===== src/rtl/fft_frame_sequencer_if.sv =====
// Streaming bundle for fft_frame_sequencer: sample input and bin output handshakes.
// slave is the sequencer's view; master is the source/sink environment.
interface fft_frame_sequencer_if #(
    parameter int POINT_FFT_POW2 = 4,
    parameter int FRAC_BITS      = 15
);
    logic                      in_valid_i;
    logic                      in_ready_o;
    logic [1:0][FRAC_BITS:0]   in_data_i;
    logic                      out_valid_o;
    logic                      out_ready_i;
    logic [1:0][FRAC_BITS:0]   out_data_o;
    logic [POINT_FFT_POW2-1:0] out_index_o;
    logic                      out_last_o;

    modport master (
        output in_valid_i, in_data_i, out_ready_i,
        input  in_ready_o, out_valid_o, out_data_o, out_index_o, out_last_o
    );

    modport slave (
        input  in_valid_i, in_data_i, out_ready_i,
        output in_ready_o, out_valid_o, out_data_o, out_index_o, out_last_o
    );
endinterface


===== src/rtl/fft_frame_sequencer.sv =====
// Frame sequencer around a combinational FFT core: fills a frame buffer, settles, captures, streams bins.
// Optional macro FFT_SCALE_EN: captured bins are arithmetic-shifted right by POINT_FFT_POW2 (1/N scaling).
module fft_frame_sequencer #(
    parameter int POINT_FFT_POW2 = 4,
    parameter int FRAC_BITS      = 15,
    parameter int SETTLE_CYCLES  = 2
) (
    input  logic                                              clk_i,
    input  logic                                              rst_i,
    fft_frame_sequencer_if.slave                              bus,
    output logic [(1<<POINT_FFT_POW2)-1:0][1:0][FRAC_BITS:0] fft_in_o,
    input  logic [(1<<POINT_FFT_POW2)-1:0][1:0][FRAC_BITS:0] fft_out_i,
    output logic                                              busy_o,
    output logic [7:0]                                        frame_count_o
);
    localparam int POINT_FFT = 1 << POINT_FFT_POW2;
    localparam int CNT_W     = (SETTLE_CYCLES > 1) ? $clog2(SETTLE_CYCLES + 1) : 1;
    localparam logic [CNT_W-1:0]          SETTLE_LOAD = CNT_W'(SETTLE_CYCLES);
    localparam logic [POINT_FFT_POW2-1:0] LAST_IDX    = POINT_FFT_POW2'(POINT_FFT - 1);

    typedef logic [1:0][FRAC_BITS:0] cplx_t;
    typedef enum logic [1:0] {IDLE, SETTLE, CAPTURE, UNLOAD} state_t;

    localparam state_t START = (SETTLE_CYCLES == 0) ? CAPTURE : SETTLE;

    state_t                    state, next_state;
    cplx_t [POINT_FFT-1:0]     ibuf, obuf, capture_val;
    logic [POINT_FFT_POW2-1:0] wr_idx, rd_idx;
    logic                      in_full;
    logic [CNT_W-1:0]          settle_cnt;
    logic                      accept, fill_done, out_fire, last_fire;

`ifdef FFT_SCALE_EN
    function automatic cplx_t scale_bin(input cplx_t b);
        cplx_t r;
        for (int c = 0; c < 2; c++) begin
            r[c] = $signed(b[c]) >>> POINT_FFT_POW2;
        end
        return r;
    endfunction

    always_comb begin
        for (int k = 0; k < POINT_FFT; k++) begin
            capture_val[k] = scale_bin(fft_out_i[k]);
        end
    end
`else
    assign capture_val = fft_out_i;
`endif

    assign accept    = bus.in_valid_i && !in_full;
    assign fill_done = accept && (wr_idx == LAST_IDX);
    assign out_fire  = (state == UNLOAD) && bus.out_ready_i;
    assign last_fire = out_fire && (rd_idx == LAST_IDX);

    // IDLE also reacts to a fill completing this cycle, so the frame starts
    // settling in the same cycle in_full becomes visible.
    always_comb begin
        next_state = state;
        case (state)
            IDLE:    if (in_full || fill_done) next_state = START;
            SETTLE:  if (settle_cnt <= CNT_W'(1)) next_state = CAPTURE;
            CAPTURE: next_state = UNLOAD;
            UNLOAD:  if (last_fire) next_state = in_full ? START : IDLE;
            default: next_state = IDLE;
        endcase
    end

    always_ff @(posedge clk_i) begin
        if (rst_i) begin
            state         <= IDLE;
            wr_idx        <= '0;
            rd_idx        <= '0;
            in_full       <= 1'b0;
            settle_cnt    <= '0;
            frame_count_o <= '0;
            ibuf          <= '0;
            obuf          <= '0;
        end else begin
            state <= next_state;
            if (accept) begin
                ibuf[wr_idx] <= bus.in_data_i;
                wr_idx       <= wr_idx + 1'b1;
            end
            if (fill_done) in_full <= 1'b1;
            if (next_state == SETTLE && state != SETTLE) settle_cnt <= SETTLE_LOAD;
            else if (state == SETTLE)                    settle_cnt <= settle_cnt - 1'b1;
            // in_full is always set during CAPTURE, so no fill can collide with this clear
            if (state == CAPTURE) begin
                obuf    <= capture_val;
                in_full <= 1'b0;
                rd_idx  <= '0;
            end
            if (out_fire)  rd_idx        <= rd_idx + 1'b1;
            if (last_fire) frame_count_o <= frame_count_o + 1'b1;
        end
    end

    assign bus.in_ready_o  = !in_full;
    assign bus.out_valid_o = (state == UNLOAD);
    assign bus.out_data_o  = obuf[rd_idx];
    assign bus.out_index_o = rd_idx;
    assign bus.out_last_o  = (state == UNLOAD) && (rd_idx == LAST_IDX);
    assign fft_in_o        = ibuf;
    assign busy_o          = (state != IDLE) || in_full;
endmodule


===== src/flat_wrapper.sv =====
// flat-port wrapper written by rule: the top's interface ports become plain ports
module fft_frame_sequencer_flat 
#(
    parameter int POINT_FFT_POW2 = 4,
    parameter int FRAC_BITS      = 15,
    parameter int SETTLE_CYCLES  = 2
)
  (clk_i, rst_i, fft_in_o, fft_out_i, busy_o, frame_count_o, bus_in_valid_i, bus_in_data_i, bus_out_ready_i, bus_in_ready_o, bus_out_valid_o, bus_out_data_o, bus_out_index_o, bus_out_last_o);
  fft_frame_sequencer_if #(.POINT_FFT_POW2(POINT_FFT_POW2), .FRAC_BITS(FRAC_BITS)) bus_i ();
  input  logic clk_i;
  input  logic rst_i;
  output logic [(1<<POINT_FFT_POW2)-1:0][1:0][FRAC_BITS:0] fft_in_o;
  input  logic [(1<<POINT_FFT_POW2)-1:0][1:0][FRAC_BITS:0] fft_out_i;
  output logic busy_o;
  output logic [7:0] frame_count_o;
  input wire logic [$bits(bus_i.in_valid_i)-1:0] bus_in_valid_i;
  input wire logic [$bits(bus_i.in_data_i)-1:0] bus_in_data_i;
  input wire logic [$bits(bus_i.out_ready_i)-1:0] bus_out_ready_i;
  output wire logic [$bits(bus_i.in_ready_o)-1:0] bus_in_ready_o;
  output wire logic [$bits(bus_i.out_valid_o)-1:0] bus_out_valid_o;
  output wire logic [$bits(bus_i.out_data_o)-1:0] bus_out_data_o;
  output wire logic [$bits(bus_i.out_index_o)-1:0] bus_out_index_o;
  output wire logic [$bits(bus_i.out_last_o)-1:0] bus_out_last_o;
  assign bus_i.in_valid_i = bus_in_valid_i;
  assign bus_i.in_data_i = bus_in_data_i;
  assign bus_i.out_ready_i = bus_out_ready_i;
  assign bus_in_ready_o = bus_i.in_ready_o;
  assign bus_out_valid_o = bus_i.out_valid_o;
  assign bus_out_data_o = bus_i.out_data_o;
  assign bus_out_index_o = bus_i.out_index_o;
  assign bus_out_last_o = bus_i.out_last_o;
  fft_frame_sequencer #(.POINT_FFT_POW2(POINT_FFT_POW2), .FRAC_BITS(FRAC_BITS), .SETTLE_CYCLES(SETTLE_CYCLES)) u_core (.clk_i(clk_i), .rst_i(rst_i), .bus(bus_i), .fft_in_o(fft_in_o), .fft_out_i(fft_out_i), .busy_o(busy_o), .frame_count_o(frame_count_o));
endmodule

===== config.mk =====
export PLATFORM = asap7
export DESIGN_NAME = fft_frame_sequencer_flat
export DESIGN_NICKNAME = d
export VERILOG_FILES = /design/src/rtl/fft_frame_sequencer_if.sv /design/src/rtl/fft_frame_sequencer.sv /design/src/flat_wrapper.sv
export SDC_FILE = /design/constraint.sdc
export NUM_CORES = 2
export LEC_CHECK = 0
export BUFFER_PORTS_ARGS = -buffer_cell BUFx2_ASAP7_75t_R
export CAP_MARGIN = 20
export CORE_ASPECT_RATIO = 1.75
export CORE_UTILIZATION = 30
export CORNER = TC
export DETAILED_ROUTE_END_ITERATION = 12
export PLACE_DENSITY = 0.57
export SLEW_MARGIN = 20
export SYNTH_ARGS = -nofsm -noshare
export SYNTH_HDL_FRONTEND = slang
export SYNTH_SLANG_ARGS = --single-unit

===== constraint.sdc =====
# times in ps, capacitances in fF
create_clock -name clk_i -period 420 [get_ports clk_i]
set_clock_uncertainty 20 [all_clocks]
set_input_delay 84 -clock clk_i [delete_from_list [all_inputs] [get_ports clk_i]]
set_output_delay 84 -clock clk_i [all_outputs]
set_load 1 [all_outputs]

===== asap7_excerpts/config.mk =====
# Some lines of asap7/config.mk
# A value set with ?= is a default, which the design's own settings replace.
export DONT_USE_CELLS          = *x1p*_ASAP7* *xp*_ASAP7*
export DONT_USE_CELLS          += SDF* ICG*
export PLACE_DENSITY ?= 0.60
export MIN_ROUTING_LAYER       ?= M2
export MIN_CLK_ROUTING_LAYER   ?= M4
export MAX_ROUTING_LAYER       ?= M7

===== asap7_excerpts/tech.lef =====
# Some lines of asap7/lef/asap7_tech_1x_201209.lef
LAYER M1
  TYPE ROUTING ;
  DIRECTION VERTICAL ;
  PITCH 0.036 ;
  WIDTH 0.018 ;
END M1
LAYER M2
  TYPE ROUTING ;
  DIRECTION HORIZONTAL ;
  WIDTH 0.018 ;
  PITCH 0.045 0.036 ;
END M2
LAYER M3
  TYPE ROUTING ;
  DIRECTION VERTICAL ;
  PITCH 0.036 ;
  WIDTH 0.018 ;
END M3
LAYER M4
  TYPE ROUTING ;
  DIRECTION HORIZONTAL ;
  PITCH 0.048 ;
  WIDTH 0.024 ;
END M4
LAYER M5
  TYPE ROUTING ;
  DIRECTION VERTICAL ;
  PITCH 0.048 ;
  WIDTH 0.024 ;
END M5
LAYER M6
  TYPE ROUTING ;
  DIRECTION HORIZONTAL ;
  PITCH 0.064 ;
  WIDTH 0.032 ;
END M6
LAYER M7
  TYPE ROUTING ;
  DIRECTION VERTICAL ;
  PITCH 0.064 ;
  WIDTH 0.032 ;
  TYPE ROUTING ;
  DIRECTION VERTICAL ;
END M7
# Some lines of asap7/lef/asap7sc7p5t_28_R_1x_220121a.lef
SITE asap7sc7p5t
  CLASS CORE ;
  SIZE 0.054 BY 0.270 ;
END asap7sc7p5t

===== asap7_excerpts/setRC.tcl =====
# Some lines of asap7/setRC.tcl
# Resistance in kohm and capacitance in fF, per um of wire. Final timing uses extracted values instead.
set_layer_rc -layer M2 -resistance 4.62311E-02 -capacitance 1.84542E-01
set_layer_rc -layer M3 -resistance 3.63251E-02 -capacitance 1.53955E-01
set_layer_rc -layer M4 -resistance 2.03083E-02 -capacitance 1.89434E-01
set_layer_rc -layer M5 -resistance 1.93005E-02 -capacitance 1.71593E-01
set_layer_rc -layer M6 -resistance 1.18619E-02 -capacitance 1.76146E-01
set_layer_rc -layer M7 -resistance 1.25311E-02 -capacitance 1.47030E-01
set_wire_rc -signal -resistance 3.23151E-02 -capacitance 1.73323E-01
set_wire_rc -clock -resistance 5.13971E-02 -capacitance 1.44549E-01

===== asap7_excerpts/cells.lib =====
/* An excerpt, not the whole library; the values are those that the flow read. It holds, for a
   selection of cell families, the type with the most total area after synthesis. It also covers
   part of the worst setup path after synthesis. Delay tables are given for some arcs of that path.
   Of an arc's conditions, only those that set its delay on the path are kept. All files have the
   units and conditions of the first. Everything else is left out. */
/* asap7/lib/NLDM/asap7sc7p5t_AO_RVT_TT_nldm_211120.lib.gz */
library (asap7sc7p5t_AO_RVT_TT_nldm_211120) {
  delay_model : table_lookup;
  capacitive_load_unit (1,ff);
  leakage_power_unit : "1pW";
  time_unit : "1ps";
  voltage_unit : "1V";
  input_threshold_pct_fall : 50;
  input_threshold_pct_rise : 50;
  nom_temperature : 25;
  nom_voltage : 0.7;
  output_threshold_pct_fall : 50;
  output_threshold_pct_rise : 50;
  slew_lower_threshold_pct_fall : 10;
  slew_lower_threshold_pct_rise : 10;
  slew_upper_threshold_pct_fall : 90;
  slew_upper_threshold_pct_rise : 90;
  operating_conditions (PVT_0P7V_25C) {
    process : 1;
    temperature : 25;
    voltage : 0.7;
  }
  cell (AO21x1_ASAP7_75t_R) {
    area : 0.08748;
    leakage_power () {
      value : 121.333;
    }
    pin (Y) {
      direction : output;
      function : "(A1 * A2) + (B)";
    }
    pin (A1) {
      direction : input;
      capacitance : 0.556025;
    }
    pin (A2) {
      direction : input;
      capacitance : 0.57002;
    }
    pin (B) {
      direction : input;
      capacitance : 0.570737;
    }
  }
}
/* asap7/lib/NLDM/asap7sc7p5t_OA_RVT_TT_nldm_211120.lib.gz */
library (asap7sc7p5t_OA_RVT_TT_nldm_211120) {
  lu_table_template (delay_template_7x7_x1) {
    variable_1 : input_net_transition;
    variable_2 : total_output_net_capacitance;
  }
  cell (OA211x2_ASAP7_75t_R) {
    area : 0.11664;
    leakage_power () {
      value : 158.446;
    }
    pin (Y) {
      direction : output;
      function : "(A1 * B * C) + (A2 * B * C)";
      timing () {
        related_pin : "B";
        timing_sense : positive_unate;
        timing_type : combinational;
        when : "(A1 * A2 * C)";
        cell_fall (delay_template_7x7_x1) {
          index_1 ("5, 10, 20, 40, 80, 160, 320");
          index_2 ("1.44, 2.88, 5.76, 11.52, 23.04, 46.08, 92.16");
          values ( \
            "35.09, 39.0991, 45.5272, 56.2338, 75.6081, 113.393, 188.486", \
            "36.8354, 40.8781, 47.2683, 57.9714, 77.4708, 115.231, 190.341", \
            "40.1358, 44.159, 50.5925, 61.3056, 80.8182, 118.601, 193.693", \
            "47.7278, 51.6978, 58.1822, 68.9126, 88.4301, 126.244, 201.343", \
            "61.6576, 65.7377, 72.195, 82.9658, 102.491, 140.269, 215.308", \
            "82.877, 87.5061, 94.5731, 105.796, 125.486, 163.275, 238.28", \
            "113.474, 118.779, 126.622, 138.773, 158.961, 196.839, 271.905" \
          );
        }
      }
    }
    pin (A1) {
      direction : input;
      capacitance : 0.488092;
    }
    pin (A2) {
      direction : input;
      capacitance : 0.516908;
    }
    pin (B) {
      direction : input;
      capacitance : 0.393812;
    }
    pin (C) {
      direction : input;
      capacitance : 0.404454;
    }
  }
}
/* asap7/lib/NLDM/asap7sc7p5t_SEQ_RVT_TT_nldm_220123.lib */
library (asap7sc7p5t_SEQ_RVT_TT_nldm_220123) {
  cell (DFFHQNx1_ASAP7_75t_R) {
    area : 0.2916;
    leakage_power () {
      value : 229.737;
    }
    pin (QN) {
      direction : output;
      function : "IQN";
    }
    pin (CLK) {
      direction : input;
      capacitance : 0.474736;
    }
    pin (D) {
      direction : input;
      capacitance : 0.558822;
    }
    ff (IQN,IQNN) {
      clocked_on : "CLK";
      next_state : "!D";
    }
  }
}
/* asap7/lib/NLDM/asap7sc7p5t_SIMPLE_RVT_TT_nldm_211120.lib.gz */
library (asap7sc7p5t_SIMPLE_RVT_TT_nldm_211120) {
  lu_table_template (delay_template_7x7_x1) {
    variable_1 : input_net_transition;
    variable_2 : total_output_net_capacitance;
  }
  cell (NAND2x1_ASAP7_75t_R) {
    area : 0.08748;
    leakage_power () {
      value : 91.2355;
    }
    pin (Y) {
      direction : output;
      function : "(!A) + (!B)";
      timing () {
        related_pin : "A";
        timing_sense : negative_unate;
        timing_type : combinational;
        cell_fall (delay_template_7x7_x1) {
          index_1 ("5, 10, 20, 40, 80, 160, 320");
          index_2 ("0.72, 1.44, 2.88, 5.76, 11.52, 23.04, 46.08");
          values ( \
            "7.47976, 9.5856, 13.7298, 21.9732, 38.4309, 71.3278, 137.124", \
            "8.81233, 10.9406, 15.108, 23.3538, 39.8414, 72.7334, 138.525", \
            "10.6367, 13.1409, 17.5877, 25.8649, 42.3261, 75.2554, 141.041", \
            "13.2224, 16.3091, 21.5071, 30.6774, 47.2905, 80.2345, 145.816", \
            "16.2852, 20.5129, 27.1652, 38.1793, 56.6533, 89.7456, 155.222", \
            "19.0939, 25.0875, 34.4201, 48.9438, 71.4605, 108.493, 174.931", \
            "19.7212, 28.5903, 42.0332, 62.3251, 92.2146, 137.981, 212.166" \
          );
        }
      }
    }
    pin (A) {
      direction : input;
      capacitance : 0.990183;
    }
    pin (B) {
      direction : input;
      capacitance : 0.990331;
    }
  }
}

Cells and area after synthesis, for the excerpt's cell types
instances and area
  cell                           number  total area (um^2)
  DFFHQNx1                       1045    304.722
  OA211x2                        1089    127.021
  NAND2x1                        657     57.474
  AO21x1                         584     51.088
  types not in the excerpt (21)  1710    120.635
  all cells                      5085    660.941

Worst setup path after synthesis, arc by arc
OpenSTA, ideal clock, no wires.

start of the path
  path kind = reg-to-output
  clock arrival at the launching flip-flop = 0.0 ps

arc by arc
  cell      timing arc  transitions  input slew (ps)  fanout  load capacitance (fF)  cell delay (ps)
  DFFHQNx1  CLK->QN     rise->rise   0.0              3       1.69                   51.4
  BUFx2     A->Y        rise->rise   27.0             10      5.24                   32.4
  BUFx2     A->Y        rise->rise   26.9             10      5.77                   33.5
  BUFx2     A->Y        rise->rise   29.2             10      9.90                   42.4
  NAND2x1   A->Y        rise->fall   46.9             1       0.39                   12.2
  OA211x2   B->Y        fall->fall   11.1             1       0.57                   34.8
  AO21x1    B->Y        fall->fall   12.6             1       0.59                   22.2
  AO222x2   C1->Y       fall->fall   9.3              1       1.00                   39.4

at the end point
  data arrival time = 268.2 ps
  required time = 316.0 ps
  slack = 47.8 ps

==> summary.md <==
| Metric | Value |
|---|---|
| TritonCTS Sinks | `1045` |
| Most area-consuming cells after synthesis | `DFFHQNx1, OA211x2, NAND2x1` |
| Slew Viols, Final | `0` |
| Routed Wire Length | `27600 um` |
| Worst EP arrival | `410 ps` |
| Syn. warnings | `1` |
| Worst Max-Slew Pin Slew | `266 ps` |
| Num rows | `229` |
| Antenna diode count | `0` |
| Vias | `57500` |
| Fin crit share | `122%` |
| Post-Layout Cell Count | `7253` |
| Flip-flop and latch area | `305 um^2` |
| Worst-path clk slew | `25 ps` |
| Share of cells above drive strength 1 | `53.1%` |
| Syn Inst Count | `5085` |
| Area Overhead vs Synth | `26.1%` |
| Initial Util | `30.2%` |
| Yosys cell types | `25` |
| Most common cell in the netlist | `OA211x2` |
| Avg Cell Area, Syn | `0.130 um^2` |
| RSZ-0062 raised after global routing | `yes` |
| Clock Tree Root | `BUFx16f` |
| CP Launch Type | `flop` |
| CTS Buf Count | `53` |
| Final setup fails | `35` |
| CTS tree | `built` |
| DP HPWL | `20700 um` |
| Die Wd | `37.5 um` |
| Static Leakage | `0.919 uW` |
| Syn nets | `5633` |
| Synth top area share | `46.1%` |
| Post-layout min period | `514 ps` |
| Area of the multi-input gates | `291 um^2` |
| Setup ws final | `-93.5 ps` |
| Status | `complete, but fails checks` |
| Switch share | `22.1%` |
| All-Layer GR Usage | `13.0%` |
| Setup Slack @ Placement | `3.01 ps` |
| Sequential area share after synthesis | `46.1%` |
| Seq pwr share | `48.7%` |
| VDD IR max | `0.00432 V` |
| Die footprint | `2400 um^2` |
| Fillers | `10400` |
| Synth area leader | `DFFHQNx1` |
| First-pass DRT Iterations | `6` |
| Critical Path RT | `316 ps` |
| Highest Clock Rate | `1.95 GHz` |
| Clk Latency, worst-skew pair | `104 ps` |
| Post-route ant nets | `0` |
| Clock group share of total power | `43.8%` |
| Pint | `4780 uW` |
| HP Class | `input port to flop` |
| Cells after DPL | `6414` |
| Core Box Area | `2190 um^2` |
| P_sw | `1350 uW` |
| Failing checks | `negative setup slack` |
| Drt wl/cell | `3.80 um` |
| Post-synth top flop | `DFFHQNx1` |
| DRC errors left | `0` |
| Critical-path maximum fanout | `19` |
| First-pass GRT wire length | `36600 um` |
| Post-Syn Area | `661 um^2` |
| Io pins | `1108` |
| 1st-iter DRT viols | `1370` |
| PD cells | `7360 nW/um^2` |
| Max transition margin | `16.9%` |
| Max_cap viols | `0` |
| IO Port Bufs | `1107` |
| Placer Congestion | `0.647` |
| Nature of the critical path endpoint | `output pin` |
| Via-to-Cell Ratio | `7.93` |
| Nets | `7185` |
| Clock Path Buffers | `3` |
| Yosys reg bits | `1045` |
| Vias in the first global route | `50100` |
| List of most frequent post-synthesis cells | `OA211x2, DFFHQNx1, INVx1` |
| Comb pwr share | `7.5%` |
| GRT overflow | `0` |
| Largest net degree at the start of global routing | `99` |
| Worst Path Class, Setup | `flop to output pin` |
| H-tree levels | `2` |
| Synth async-reset ratio | `0%` |
| Final Hold Viols | `0` |
| Die Y | `64.1 um` |
## per-layer routing
| layer | vias up | global-route usage [%] | wire (um) | share of wire, % |
|---|---|---|---|---|
| M2 | 31700 | 26.9 | 9030 | 33 |
| M7 | - | 0 | 0 | 0 |
| M6 | 0 | 0 | 19 | 0.069 |
| M3 | 4830 | 25.9 | 12800 | 47 |
| M4 | 447 | 7.43 | 4570 | 17 |
| M5 | 14 | 3.53 | 1130 | 4.1 |
| M1 | 20500 | - | - | - |
## registers in the layout, summed over array words and instances (netlist names)
register and flops:
u_core.obuf 512, u_core.frame_count_o 8, u_core.state 2, u_core.fft_in_o 512
u_core.wr_idx 4, u_core.settle_cnt 2, u_core.bus.out_index_o 4, u_core.in_full 1
## kinds of logic (layout without fill, tap and decap cells)
family	after synthesis	in the layout	share of synthesized area, %
buffers and inverters	1186	2781	10.2
AND/OR/NAND/NOR	999	999	13.3
XOR/XNOR	6	6	0.146
AO/OA/AOI/OAI	1849	1849	30.3
flip-flops	1045	1045	46.1
## final cells by class
cell class | instances | area share, %
clock buffers | 82 | 3.48
repair buffers | 2018 | 19.2
inverters | 665 | 3.51
well taps | 573 | 2.00
clock inverters | 16 | 0.280
multi-input cells | 2854 | 34.9
flip-flops and latches | 1045 | 36.6
## placed cells by master (no fill, tap or decap), types with 5 or more instances in the layout
cell,count
BUFx2,1794
OA211x2,1089
DFFHQNx1,1042
INVx1,662
NAND2x1,650
AO21x1,566
AND2x2,137
OR3x1,134
BUFx3,126
OA21x2,71
BUFx6f,65
BUFx24,56
AO22x2,42
AO222x2,32
BUFx12f,28
NOR2x1,26
AO22x1,22
AO21x2,18
BUFx10,15
AND3x1,11
BUFx4f,11
NOR2x2,10
NAND2x2,7
OR4x1,7
INVx3,7
OR2x2,5
AND2x4,5
XNOR2x2,5
BUFx16f,5
## power by group through the flow
stage	clock (uW)	sequential (uW)	combinational (uW)
global route	2770	2980	477
floorplan	0	3100	169
finish	2690	2990	462
detailed placement	0	3100	337
CTS	2690	2990	458
global placement	0	3100	338
## what timing repair did
action	4_1_cts	5_1_grt
setup endpoints to repair	35	35
gates resized for setup	104	93
hold endpoints to repair	435	0
setup buffers	12	5
pin swaps	16	21
cloned	11	11
hold buffers	703	0
## critical path: stages, from the launching register on
cell and delay, ps:
DFFHQNx3 71, BUFx6f 27, BUFx12f 23, BUFx6f 30, NAND2x1 12, OA211x2 35, AO21x1 28, AO222x2 43
BUFx2 22
## path summary, 6_finish.rpt
kind	startpoint	endpoint	slack [ps]	cells past startpoint
hold / removal	fft_out_i[34]	u_core.obuf[34]	10	3
setup reg to reg	u_core.bus.out_index_o[1]	u_core.frame_count_o[6]	-9	10
setup / recovery	u_core.bus.out_index_o[1]	bus_out_data_o[1]	-94	8
hold reg to reg	u_core.frame_count_o[6]	u_core.frame_count_o[6]	50	1
## per-stage QoR
stage	setup TNS (ps)	total power [uW]	util, %	cell area (um^2)	hold slack, ps
2_1_floorplan	0	3260	-	661	46.0
3_3_place_gp	0	3430	33.8	740	47.8
3_5_place_dp	0	3430	33.8	740	49.5
4_1_cts	-3199	6140	37.9	829	0.00250
5_1_grt	-3223	6230	38.1	833	3.88
6_report	-2874	6130	38.1	833	9.54
Note: power is estimated with default switching activity, not from simulation.
